$ cat config.mk
export PLATFORM = asap7
export DESIGN_NAME = icache
export DESIGN_NICKNAME = d
export VERILOG_FILES = /design/src/rtl/icache.sv
export SDC_FILE = /design/constraint.sdc
export NUM_CORES = 1
export LEC_CHECK = 0
export ABC_AREA = 1
export BUFFER_PORTS_ARGS = -buffer_cell BUFx4_ASAP7_75t_R
export CAP_MARGIN = 20
export CORE_MARGIN = 1
export CORE_UTILIZATION = 30
export CORNER = BC
export CTS_BUF_LIST = BUFx8_ASAP7_75t_R BUFx16f_ASAP7_75t_R
export CTS_CLUSTER_DIAMETER = 25
export DETAILED_ROUTE_END_ITERATION = 12
export SLEW_MARGIN = 20
export SYNTH_ARGS = -nofsm -noshare
export SYNTH_HDL_FRONTEND = slang
export SYNTH_SLANG_ARGS = --single-unit
export TNS_END_PERCENT = 20
$ cat constraint.sdc
# times in ps, capacitances in fF
create_clock -name CLK -period 330 [get_ports CLK]
set_clock_uncertainty 20 [all_clocks]
set_input_delay 33 -clock CLK [delete_from_list [all_inputs] [get_ports CLK]]
set_output_delay 33 -clock CLK [all_outputs]
set_load 1 [all_outputs]
$ cat src/rtl/icache.sv
// Direct-mapped, read-only instruction cache with one-word blocks.
// A hit returns the instruction word combinationally in the request cycle.
// A miss stalls fetch while the word is read from memory over iREN/iwait.
// The word is then written into the frame, and the next COMPARE cycle hits.
//
// Handshake: a memory read is in flight whenever iREN is high. iaddr holds
// steady for the whole transfer. The transfer completes in the first cycle
// that iREN is high and iwait is low. iload is sampled in that cycle only.
module icache #(
    parameter int NSETS = 16,
    parameter int IDXW  = $clog2(NSETS),
    parameter int TAGW  = 32 - IDXW - 2
) (
    input  logic        CLK,
    input  logic        RST,
    input  logic        imemREN,
    input  logic [31:0] imemaddr,
    output logic        ihit,
    output logic [31:0] imemload,
    output logic        iREN,
    output logic [31:0] iaddr,
    input  logic        iwait,
    input  logic [31:0] iload,
    output logic        dbg_state_o
);

    typedef enum logic {
        COMPARE = 1'b0,
        FETCH   = 1'b1
    } state_e;

    state_e            state_q;
    logic              iren_q;
    logic [31:0]       miss_q;

    logic [NSETS-1:0]  valid_q;
    logic [TAGW-1:0]   tag_q  [NSETS];
    logic [31:0]       data_q [NSETS];

    logic [IDXW-1:0]   req_idx;
    logic [TAGW-1:0]   req_tag;
    logic [IDXW-1:0]   miss_idx;
    logic [TAGW-1:0]   miss_tag;
    logic              frame_match;
    logic              fill_en;
    logic              unused_offset;

    // Split the request and the latched miss address into index and tag.
    assign req_idx  = imemaddr[IDXW+1:2];
    assign req_tag  = imemaddr[31:IDXW+2];
    assign miss_idx = miss_q[IDXW+1:2];
    assign miss_tag = miss_q[31:IDXW+2];

    // The byte offset never takes part in the lookup.
    assign unused_offset = ^imemaddr[1:0];

    // The frame at the request index holds the requested word.
    assign frame_match = valid_q[req_idx] && (tag_q[req_idx] == req_tag);

    // A hit is only reported from COMPARE. The fill cycle does not bypass iload.
    assign ihit     = (state_q == COMPARE) && imemREN && frame_match;
    assign imemload = ihit ? data_q[req_idx] : 32'h0000_0000;

    // Memory side: the request and address both come straight from registers.
    assign iREN  = iren_q;
    assign iaddr = miss_q;

    // A fill lands on the first FETCH cycle with memory ready.
    // A reset in that same cycle cancels the fill.
    assign fill_en = (state_q == FETCH) && !iwait && !RST;

    assign dbg_state_o = state_q;

    // Miss-handling FSM. The memory request and the miss address are registered outputs.
    always_ff @(posedge CLK) begin
        if (RST) begin
            state_q <= COMPARE;
            iren_q  <= 1'b0;
            miss_q  <= 32'h0000_0000;
        end else begin
            case (state_q)
                COMPARE: begin
                    if (imemREN && !frame_match) begin
                        miss_q  <= {imemaddr[31:2], 2'b00};
                        iren_q  <= 1'b1;
                        state_q <= FETCH;
                    end
                end
                FETCH: begin
                    if (!iwait) begin
                        iren_q  <= 1'b0;
                        state_q <= COMPARE;
                    end
                end
                default: begin
                    iren_q  <= 1'b0;
                    state_q <= COMPARE;
                end
            endcase
        end
    end

    // Valid bits. Reset invalidates every frame, and a fill validates its frame.
    always_ff @(posedge CLK) begin
        if (RST) begin
            valid_q <= '0;
        end else if (fill_en) begin
            valid_q[miss_idx] <= 1'b1;
        end
    end

    // Tag and data arrays. A fill unconditionally overwrites the latched frame.
    always_ff @(posedge CLK) begin
        if (fill_en) begin
            tag_q[miss_idx]  <= miss_tag;
            data_q[miss_idx] <= iload;
        end
    end

endmodule

After elaboration in Yosys (flattened, before gate mapping)
Memory sizes are Yosys's and may differ from the RTL's.
Index checks and enable logic that the tools add are counted.
{"block": "op_classes", "n_mux": 13, "n_eq_ne": 3, "order_cmp": 3, "n_bitwise": 2, "reduce_logical": 12}
{"op": "$mux 32", "count": 1}
{"op": "$eq 26x26->1", "count": 1}
{"op": "$or 16x16->16", "count": 1}
{"op": "$lt 4x5->1 const B", "count": 2}
{"op": "$mux 1", "count": 8}
{"op": "$logic_and 1x1->1", "count": 7}
{"op": "$bmux 1 s4", "count": 1}
{"op": "$demux 1 s4", "count": 1}
{"op": "$ge 4x1->1 const B", "count": 1}
{"op": "$pmux 1 s2", "count": 2}
{"op": "$reduce_and 2->1", "count": 2}
{"op": "$logic_not 1->1", "count": 3}
{"op": "$ne 2x1->1 const B", "count": 1}
{"op": "$ne 2x2->1 const B", "count": 1}
{"op": "$not 1->1", "count": 1}
{"block": "totals", "word_cells": 39, "output_inout_bits": 67, "memories": 2, "inputBits": 68, "ramBits": 928, "regBits": 48}
{"memory": "data_q", "depth": 16, "word_bits": 32, "rd": 1, "rd_clocked_by_memory_dff": 0, "write_ports": 1, "line": "38", "rtl": "logic [31:0] data_q [NSETS];"}
{"memory": "tag_q", "depth": 16, "word_bits": 26, "rd": 1, "rd_clocked_by_memory_dff": 0, "write_ports": 1, "line": "37", "rtl": "logic [TAGW-1:0] tag_q [NSETS];"}

Longest topological paths before layout
Gate-level depths: netlist of run 1.
{"block": "logic_depth", "ltp_word": 7, "mapped_depth": 18, "ltp_nobuf": 15}

Least setup slack after synthesis of run 1
Ideal clock, no wire load.
{"block": "synth_timing", "kind": "input to output", "from": "input imemaddr[3]", "to": "output imemload[10]", "t_arrival_ps": 258.7, "n_path_buf": 4, "slack_ps": 18.3, "required_time_ps": 277.0, "path_stages": 17, "cell_sequence": "BUFx6f -> INVx4 -> BUFx3 -> BUFx6f -> AOI21x1 -> INVx1 -> NAND2x1 -> AOI21x1 -> OAI21x1 -> NAND2x1 -> NAND2x1 -> NOR2x1 -> NAND3x1 -> NOR2x1 -> NAND2x2 -> BUFx4f -> NOR2x1"}
{"block": "synth_via", "elab_chain_len": 5, "elab_cells_between_ends": 8, "cone_classes": "eq/ne (1); mux (3); reduce/logical (2); memory (2)"}
{"item": "start: declaration", "line": "17", "rtl": "input logic [31:0] imemaddr,"}
{"item": "$mem_v2 16x26 / $bmux 1 s4 (equally long branches)"}
{"item": "$eq 26x26->1 / $mux 1 (equally long branches)", "line": "58", "rtl": "assign frame_match = valid_q[req_idx] && (tag_q[req_idx] == req_tag);"}
{"item": "$logic_and 1x1->1", "line": "58"}
{"item": "$logic_and 1x1->1", "line": "61", "rtl": "assign ihit = (state_q == COMPARE) && imemREN && frame_match;"}
{"item": "$mux 32 *", "line": "62", "rtl": "assign imemload = ihit ? data_q[req_idx] : 32'h0000_0000;"}
{"item": "end: declaration", "line": "19", "rtl": "output logic [31:0] imemload,"}
Mark *: on every way between the ends. The rest lies on a longest branch, timed or not. The select of a mux whose other input is x is not followed.

Final worst setup path of run 1
{"block": "layout_timing", "from": "input imemaddr[2]", "to": "output imemload[9]"}
Same word-level chain as after synthesis.

==> metrics.txt, run 1 <==
antenna cell count 0; wire per inst 2.82 um; Internal 8310 uW; I/O Buffers 130; total CTS buffers 49; later-pin clock latency in the skew report 78 ps; Final Util 33.5%; post-synth top area cell DFFHQNx1; distinct cell type count after synthesis 28; HPWL after detailed placement 12.0 mm; Crit-path slowest cell BUFx3; Die Footprint 0.00252 sq mm; fin crit period 416 ps; Final Worst Setup Slack -85.7 ps; wire length on M4 1.63 mm; Max Fclk 2410 MHz; data required time of the worst path 277 ps; commonest cells in the netlist AO21x1 (1,571), NOR2x1 (980), DFFHQNx1 (976); P per Cell Area 14,800 mW/mm^2; final setup vio count 39; antenna-violating nets left 0; DR vias 50,600; Setup WS pre-CTS -81.8 ps; CTS clk-pin slew, worst paths 15 ps; DRT Pass-1 Iters 4; crit-path max FO 16; maxcap violations 0; Final period util 126%; Area Growth Syn to Fin 11.3%; final WL 18.5 mm; Root Buffer BUFx16f; Die H 50.2 um; Hold Vio Cnt, Final 0; DR WL M3 8.87 mm; layout cell share with drive strength beyond 1 20.6%; Pins Over Slew Limit 0; WL M2 7.70 mm; Comb pwr share 21.0%; failing checks negative setup slack; CP startpoint kind primary input; unrepaired setup endpoints after global routing yes; register area share after synthesis 40.8%; GPL Wtd Cong 0.567; Synth Flop Type DFFHQNx1; synth top area cells DFFHQNx1 (41%), AO21x1 (20%), NOR2x1 (12%), BUFx2 (4.3%), AOI21x1 (4.2%); crit-path max cell delay 26 ps; Synth Warn # 1; DRT iter0 DRCs 1,108; Yosys top cell area share 40.8%; Sink Count 976; Critical Path End Type primary output; Sequential Power Share 50.4%; htree depth 2; Post-synth ARST share 0%; crit path DAT 363 ps; nets 6,141; status finished with violations; die width 50.2 um; Top Layer Used M5; I/O Pins 135; Longest Clk Path Bufs 3; CTS tree done; peak supply drop 7560 uV; critical path's most frequent cell NOR2x1; top-count cell post-synth AO21x1; Post-Syn Instances 5,630; largest net degree at the start of global routing 146; CP cell instances BUFx12 -> BUFx6f -> BUFx3 -> AND2x2 -> BUFx3 -> OAI21x1 -> OAI21x1 -> NOR2x1 -> OAI21x1 -> NAND2x1 -> NOR2x1 -> NAND2x1 -> NOR2x1 -> NAND2x1 -> NOR2x1 -> NAND2x2 -> BUFx6f -> BUFx12f -> NOR2x1 -> BUFx4; post-DR vias/cell 7.72; final setup TNS -2601 ps; switching share of power 27.7%; Fin Hold WS 10.5 ps; critical path class primary input to primary output; Worst Tran Pin Value 229 ps; worst min-delay path category primary input to register; drc violations 0; GR Util All Layers 8.52%; switching pwr 3180 uW; row count 178; vias in the first global route 44,700; Leak 0.489 uW; Post-Syn Area 697 sq um; Slew HR 28.5%; total core area 0.00231 sq mm; Avg Inst Size Synth 0.124 sq um; Starting Density 30.1%; Remaining Overflow, GRT 0; Clk network pwr share 28.7%; synthesized flop and latch total 976; first-pass GRT wire length 27.1 mm
==> repair_timing <==
action	CTS	global route
setup buffers	7	1
pin swaps	13	6
endpoints found under the hold margin	548	0
setup endpoints to repair	33	47
gates resized for setup	30	2
hold buffers	278	0
cloned	1	0
==> cell type report <==
type                    count  area, sq um
well taps                 446         13.0
multi-input cells        3805          356
inverters                 351         15.7
tie cells                   2       0.0875
flip-flops and latches    976          285
clock buffers              59         18.1
fillers                 10400         1540
clock inverters            28         3.15
repair buffers            888         85.1
==> registers in the layout, indices dropped and copies added, names as in the netlist <==
register and cells:
data_q 512, tag_q 416, iaddr 30, valid_q 16, dbg_state_o 1, iREN 1
==> cell families after synthesis <==
family,count (synthesis),synth area share [%]
other,1,0.00627
buffers and inverters,848,8.24
XOR/XNOR,1,0.0251
flip-flops,976,40.8
AND/OR/NAND/NOR,1665,21.6
AO/OA/AOI/OAI,2139,29.3
==> metrics by stage <==
stage / cell area, sq um / cells / total power, uW
after global placement: 732 / 6179 / 8220
final: 776 / 6555 / 11500
after detailed placement: 732 / 6179 / 8230
after global routing: 776 / 6555 / 11800
after CTS: 775 / 6552 / 11500
after floorplan: 697 / 5631 / 7790
==> layer usage <==
metal,GRT usage [%],up-vias
M7,0,-
M6,0,0
M5,1.06,0
M4,1.50,200
M3,17.3,2616
M2,21.4,28400
M1,-,19400
==> cell usage in the layout (no fill, tap or decap), types with 2 or more instances in the layout <==
cell type   instances
AND2x2            143
AND2x4             38
AND3x1            223
AND3x4              4
AO21x1           1571
AO32x1              7
AOI211x1            7
AOI21x1           253
BUFx12f             2
BUFx16f            55
BUFx2             276
BUFx3             342
BUFx4             120
BUFx4f              3
BUFx6f            140
BUFx8               7
CKINVDCx20          2
DFFHQNx1          976
INVx1             353
INVx2               9
INVx3               6
INVx5               3
INVx6               2
INVx8               2
NAND2x1           230
NAND3x1            12
NOR2x1            973
NOR2x2             35
NOR3x1              6
OA21x2             34
OA22x2             31
OAI21x1           236
TIELOx1             2
==> power by group through the flow <==
| stage | Sequential (uW) | Combinational, uW | Clock [uW] |
|---|---|---|---|
| 3_5_place_dp | 5940 | 2290 | 0 |
| 3_3_place_gp | 5940 | 2280 | 0 |
| 5_1_grt | 5810 | 2520 | 3430 |
| 2_1_floorplan | 5910 | 1870 | 0 |
| 4_1_cts | 5790 | 2400 | 3310 |
| 6_report | 5790 | 2410 | 3290 |
==> worst paths after layout <==
path	end	startpoint	depth (start not counted)	slack [ps]
worst max-delay path	imemload[9]	imemaddr[2]	20	-86
worst min-delay path	data_q[8][29]	iload[29]	5	11
worst max register to register	iaddr[25]	tag_q[0][18]	19	1
worst min register to register	valid_q[7]	valid_q[7]	1	16
==> worst max-delay path: cells and delay by family <==
family / cells / cell delay [ps]
and+or+nand+nor: 10 / 135
buffers and inverters: 7 / 135
AOI/OAI and AO/OA: 3 / 28
No activity file was read; power rests on OpenSTA's default activity.
==> run 2, diff against run 1 <==
--- a/config.mk
+++ b/config.mk
@@ -14,6 +14,8 @@
 export CTS_BUF_LIST = BUFx8_ASAP7_75t_R BUFx16f_ASAP7_75t_R
 export CTS_CLUSTER_DIAMETER = 25
 export DETAILED_ROUTE_END_ITERATION = 12
+export HOLD_SLACK_MARGIN = 5.0
+export PLACE_DENSITY_LB_ADDON = 0.05
 export SLEW_MARGIN = 20
 export SYNTH_ARGS = -nofsm -noshare
 export SYNTH_HDL_FRONTEND = slang
==> metrics.txt, run 2 (same netlist as run 1, synthesis figures left out) <==
wire per inst 3.25 um (+15%); failing checks negative setup slack; largest net degree at the start of global routing 89 (-39%); CP startpoint kind primary input; worst min-delay path category register to register; r2r setup slk 3 ps (+2 ps); row count 178 (unchanged); Cells after DPL 6,296 (+1.9%); die width 50.2 um (unchanged); Final period util 131% (+5.3 points); Sink Count 976 (unchanged); Remaining Overflow, GRT 0 (unchanged); htree depth 2 (unchanged); HPWL after detailed placement 14.0 mm (+17%); post-DR vias/cell 7.52 (-2.5%); Starting Density 30.1% (unchanged); max reg flops 512 (unchanged); final setup vio count 33 (-15%); antenna-violating nets left 0 (unchanged); layout cell share with drive strength beyond 1 23.2% (+2.5 points); Fin Hold WS 18.3 ps (+7.77 ps); unrepaired setup endpoints after global routing yes; final WL 21.9 mm (+18%); hold path endpoint valid_q[14]; nets 6,319 (+2.9%); fin crit period 433 ps (+17.4 ps); total CTS buffers 57 (+16%); reg2reg end iaddr[10]; DRT iter0 DRCs 848 (-23%); first-pass GRT wire length 30.7 mm (+14%); GPL Wtd Cong 0.554 (-2.4%); Max Fclk 2310 MHz (-4.0%); GR Util All Layers 10.1% (+1.6 points); DRT Pass-1 Iters 4 (unchanged); fin cells 6,744 (+2.9%); commonest non-fill, non-tap cell in the layout AO21x1; Sequential Area 285 sq um (unchanged); Hold Path Stages 1 (-4); Final Util 34.3% (+0.78 points); P per Cell Area 15,100 mW/mm^2 (+1.8%); antenna cell count 0 (unchanged); Final Worst Setup Slack -103 ps (-17.4 ps); Root Buffer BUFx16f; CTS clk-pin slew, worst paths 14 ps (about the same); Hold Crit Start valid_q[14]; I/O Pins 135 (unchanged); Die Footprint 0.00252 sq mm (unchanged); drc violations 0 (unchanged); Reg2Reg Depth 19 (unchanged); Pins Over Slew Limit 0 (unchanged); wire length on M4 815 um (-50%); Longest Clk Path Bufs 3 (unchanged); crit path DAT 380 ps (+17 ps); fillers 11,200 (+7.3%); status finished with violations; Leak 0.506 uW (+3.5%); Reg with most FFs data_q; crit-path max FO 19 (+3); Hold Vio Cnt, Final 0 (unchanged); I/O Buffers 130 (unchanged); total core area 0.00231 sq mm (unchanged); later-pin clock latency in the skew report 79 ps (about the same); critical path class primary input to primary output; DR WL M3 10.8 mm (+22%); Area Growth Syn to Fin 13.9%; Die H 50.2 um (unchanged); worst reg2reg startpoint tag_q[5][4]; Critical Path End Type primary output; peak supply drop 6940 uV (-8.2%); DR vias 50,700 (+0.28%); most frequent cells in the layout AO21x1 (1,571), DFFHQNx1 (976), NOR2x1 (964); data required time of the worst path 277 ps (about the same); final setup TNS -3195 ps (-594 ps); Worst Tran Pin Value 215 ps (-13.8 ps); WL M2 9.91 mm (+29%); Slew HR 32.8% (+4.3 points); maxcap violations 0 (unchanged); multi-input logic area 357 sq um (+0.20%); CTS tree done; vias in the first global route 45,400 (+1.6%)
## run 2: critical path, stage by stage
cell      delay [ps]
BUFx12            17
BUFx12f           25
BUFx3             25
AND2x2            20
AOI211x1          14
NOR2x1            14
INVx1              9
NAND2x1            8
AOI21x1           16
NOR2x1            18
NAND2x1           12
NOR2x1            11
NAND3x1           16
NOR2x1            16
NAND2x2           17
BUFx6f            19
BUFx12f           23
NOR2x2            11
BUFx6f            13
## run 2: worst max path at each step
stage	cells past startpoint	slack [ps]	to	start
after CTS	17	-114	imemload[29]	tag_q[11][4]
after global placement	17	-115	imemload[22]	imemaddr[2]
after global routing	17	-123	imemload[27]	tag_q[11][4]
after floorplan	17	18	imemload[10]	imemaddr[3]
after detailed placement	18	-115	imemload[22]	imemaddr[2]
final	19	-103	imemload[27]	imemaddr[2]
## run 2: per-stage QoR
| step | area [sq um] | total power (uW) | setup WS [ps] |
|---|---|---|---|
| after detailed placement | 742 | 8320 | -115 |
| after global placement | 742 | 8320 | -115 |
| after CTS | 794 | 12100 | -114 |
| after global routing | 794 | 12300 | -123 |
| after floorplan | 697 | 7790 | 18.3 |
| final | 794 | 12000 | -103 |
## run 2: where the power goes
group | switching (uW) | internal [uW] | total [uW]
clock | 1820 | 1880 | 3700
sequential | 387 | 5400 | 5790
combinational | 1140 | 1350 | 2480
total | 3340 | 8630 | 12000
## run 2: area by class of cell
class / count / area share (%)
clock buffer: 69 / 2.66
clock inverter: 37 / 0.483
inverter: 351 / 1.98
multi-input combinational: 3805 / 45.0
sequential: 976 / 35.8
tap: 446 / 1.64
tie: 2 / 0.0110
timing repair buffer: 1058 / 12.4
## run 2: repair_timing
action | in CTS | in global routing
pin swaps | 9 | 11
cloned | 0 | 0
endpoints found under the hold margin | 555 | 0
setup buffers | 4 | 2
endpoints found under the setup margin | 33 | 54
hold buffers | 336 | 0
resized for setup | 54 | 12
## run 2: routing by layer
metal	GRT usage (%)	up-vias	share of wire [%]
M5	1.28	0	1.6
M6	0	0	0
M3	21.2	1538	49
M7	0	-	0
M4	1.17	202	3.7
M2	25.1	29200	45
M1	-	19800	-
==> run 3, diff against run 2 <==
--- a/config.mk
+++ b/config.mk
@@ -8,7 +8,7 @@
 export ABC_AREA = 1
 export BUFFER_PORTS_ARGS = -buffer_cell BUFx4_ASAP7_75t_R
 export CAP_MARGIN = 20
-export CORE_MARGIN = 1
+export CORE_MARGIN = 1.2
 export CORE_UTILIZATION = 30
 export CORNER = BC
 export CTS_BUF_LIST = BUFx8_ASAP7_75t_R BUFx16f_ASAP7_75t_R
==> metrics.txt, run 3 (same netlist as run 1, synthesis figures left out) <==
Final period util 132% (+0.50 points); reg2reg end iaddr[6]; CTS tree done; Reg with most FFs data_q; total core area 0.00230 sq mm (-0.67%); Critical Path End Type primary output; Pins Over Slew Limit 0 (unchanged); Hold Crit Start valid_q[7]; crit-path max cell delay 40 ps (+15 ps); DRT Pass-1 Iters 5 (+1); Sequential Power Share 48.3% (about the same); HPWL after detailed placement 14.3 mm (+2.0%); largest net degree at the start of global routing 85 (-4.5%); I/O Buffers 130 (unchanged); commonest non-fill, non-tap cell in the layout AO21x1; Root Buffer BUFx16f; Die H 50.6 um (+0.80%); Die Footprint 0.00256 sq mm (+1.6%); htree depth 2 (unchanged); DR WL M3 10.8 mm (+0.15%); switching pwr 3330 uW (-0.46%); r2r setup slk -15 ps (-18 ps); Slew HR 20.5% (-12 points); WL M2 9.97 mm (+0.62%); Sink Count 976 (unchanged); Max Fclk 2300 MHz (-0.38%); maxcap violations 0 (unchanged); Clk network pwr share 31.5% (+0.6 points); Starting Density 30.3% (+0.20 points); Worst Tran Pin Value 254 ps (+39.3 ps); switching share of power 27.7% (-0.20 points); Remaining Overflow, GRT 0 (unchanged); nets 6,236 (-1.3%); post-DR vias/cell 7.64 (+1.6%); CP startpoint kind register; Hold Path Stages 1 (unchanged); worst reg2reg startpoint tag_q[9][0]; peak supply drop 7530 uV (+8.4%); Fin Hold WS 16.9 ps (-1.43 ps); failing checks negative setup slack; GR Util All Layers 10.0% (-0.063 points); P per Cell Area 15,300 mW/mm^2 (+1.2%); final setup vio count 58 (+76%); Reg2Reg Depth 19 (unchanged); critical path class register to primary output; fin crit period 435 ps (+1.64 ps); final setup TNS -3430 ps (-234 ps); status finished with violations; Power, Total 12,000 uW (+0.25%); wire per inst 3.32 um (+2.1%); die width 50.6 um (+0.80%); Internal 8680 uW (+0.53%); crit-path max FO 6 (-13); CTS clk-pin slew, worst paths 14 ps (about the same); Leak 0.496 uW (-1.9%); wire length on M4 882 um (+8.2%); layout cell share with drive strength beyond 1 22.0% (-1.1 points); antenna cell count 0 (unchanged); Setup WS pre-CTS -102 ps (+12.6 ps); Hold Vio Cnt, Final 0 (unchanged); unrepaired setup endpoints after global routing yes; crit path DAT 382 ps (+2 ps); hold path endpoint valid_q[7]; most frequent cells in the layout AO21x1 (1,571), DFFHQNx1 (976), NOR2x1 (972); final WL 22.1 mm (+0.76%); Crit-path slowest cell DFFHQNx1; Longest Clk Path Bufs 3 (unchanged); GPL Wtd Cong 0.562 (+1.4%); Final Worst Setup Slack -105 ps (-1.64 ps); Area Growth Syn to Fin 12.8%; DRT iter0 DRCs 839 (-1.1%); fillers 11,200 (+0.41%); max reg flops 512 (unchanged); antenna-violating nets left 0 (unchanged); I/O Pins 135 (unchanged); vias in the first global route 44,600 (-1.8%); later-pin clock latency in the skew report 80 ps (about the same); Comb pwr share 20.2% (-0.6 points); DR vias 50,900 (+0.26%); CP cell instances AND2x2 -> INVx1 -> AOI21x1 -> AOI21x1 -> NAND2x1 -> NAND3x1 -> NAND2x1 -> NOR2x1 -> NAND2x1 -> NOR2x1 -> NAND2x1 -> NOR2x1 -> NAND2x2 -> BUFx12f -> BUFx3 -> NOR2x1 -> BUFx4; first-pass GRT wire length 30.8 mm (about the same); Crit path buffers/inverters 4 (-3); cell family with most CP delay simple AND/OR/NAND/NOR gates; total CTS buffers 57 (unchanged); drc violations 0 (unchanged); data required time of the worst path 277 ps (about the same); worst min-delay path category register to register; row count 177 (-0.56%)
[run 3: changes by cell type in the layout (fill, tap and decap cells not counted), sizes merged]
cell     delta
BUF        -76
CKINVDC     -1
INV         -6
[run 3: routing by layer]
metal  up-vias  share of wire [%]  track usage, %
M7           -                  0               0
M1       19600                  -               -
M6           0                  0               0
M4         196                4.0            1.15
M2       29400                 45            25.1
M5           0                1.7            1.32
M3        1646                 49            20.9
[run 3: how the worst max path moves through the flow]
stage | startpoint | end | slack, ps | cells after the start
finish | tag_q[9][0] | imemload[0] | -105 | 17
global route | tag_q[10][0] | imemload[0] | -121 | 16
CTS | tag_q[11][4] | imemload[2] | -118 | 16
detailed placement | imemaddr[2] | imemload[8] | -102 | 20
global placement | imemaddr[2] | imemload[0] | -101 | 20
floorplan | imemaddr[3] | imemload[10] | 18 | 17
[run 3: final cells by class]
| class | instances | area (sq um) | share of cell area [%] |
|---|---|---|---|
| clock buffers | 76 | 22.3 | 2.84 |
| multi-input cells | 3805 | 357 | 45.4 |
| repair buffers | 975 | 90.7 | 11.5 |
| flip-flops and latches | 976 | 285 | 36.2 |
| well taps | 443 | 12.9 | 1.64 |
| clock inverters | 30 | 3.31 | 0.421 |
| inverters | 351 | 15.7 | 2.00 |
| tie cells | 2 | 0.0875 | 0.0111 |
[run 3: worst register-to-register path, stage delays in order (launching register included)]
cell and delay [ps]:
DFFHQNx1 40, AND2x2 19, INVx1 8, AOI21x1 10
AOI21x1 9, NAND2x1 13, NAND3x1 16, NAND2x1 21
NOR2x1 12, NAND2x1 11, NOR2x1 15, NAND2x1 21
BUFx3 17, OAI21x1 13, BUFx6f 20, BUFx6f 22
OAI21x1 10, BUFx3 17, NOR2x2 6, BUFx2 13
[run 3: what timing repair did]
item / 4_1_cts / 5_1_grt
endpoints found under the hold margin: 565 / 0
gates resized for setup: 7 / 31
pin swaps: 4 / 10
endpoints found under the setup margin: 33 / 46
setup buffers: 3 / 14
hold buffers: 336 / 0
[run 3: power by group through the flow]
stage | combinational, uW | clock, uW | sequential, uW
after floorplan | 1870 | 0 | 5910
after global placement | 2320 | 0 | 5960
after detailed placement | 2320 | 0 | 5950
after CTS | 2440 | 3840 | 5800
after global routing | 2550 | 3970 | 5820
final | 2430 | 3780 | 5800
[run 3: through the flow]
step / instance area [sq um] / instances / utilization (%)
6_report: 786 / 6658 / 34.2
5_1_grt: 786 / 6658 / 34.2
4_1_cts: 784 / 6644 / 34.1
3_5_place_dp: 733 / 6199 / 31.9
3_3_place_gp: 733 / 6199 / 31.9
2_1_floorplan: 697 / 5631 / -
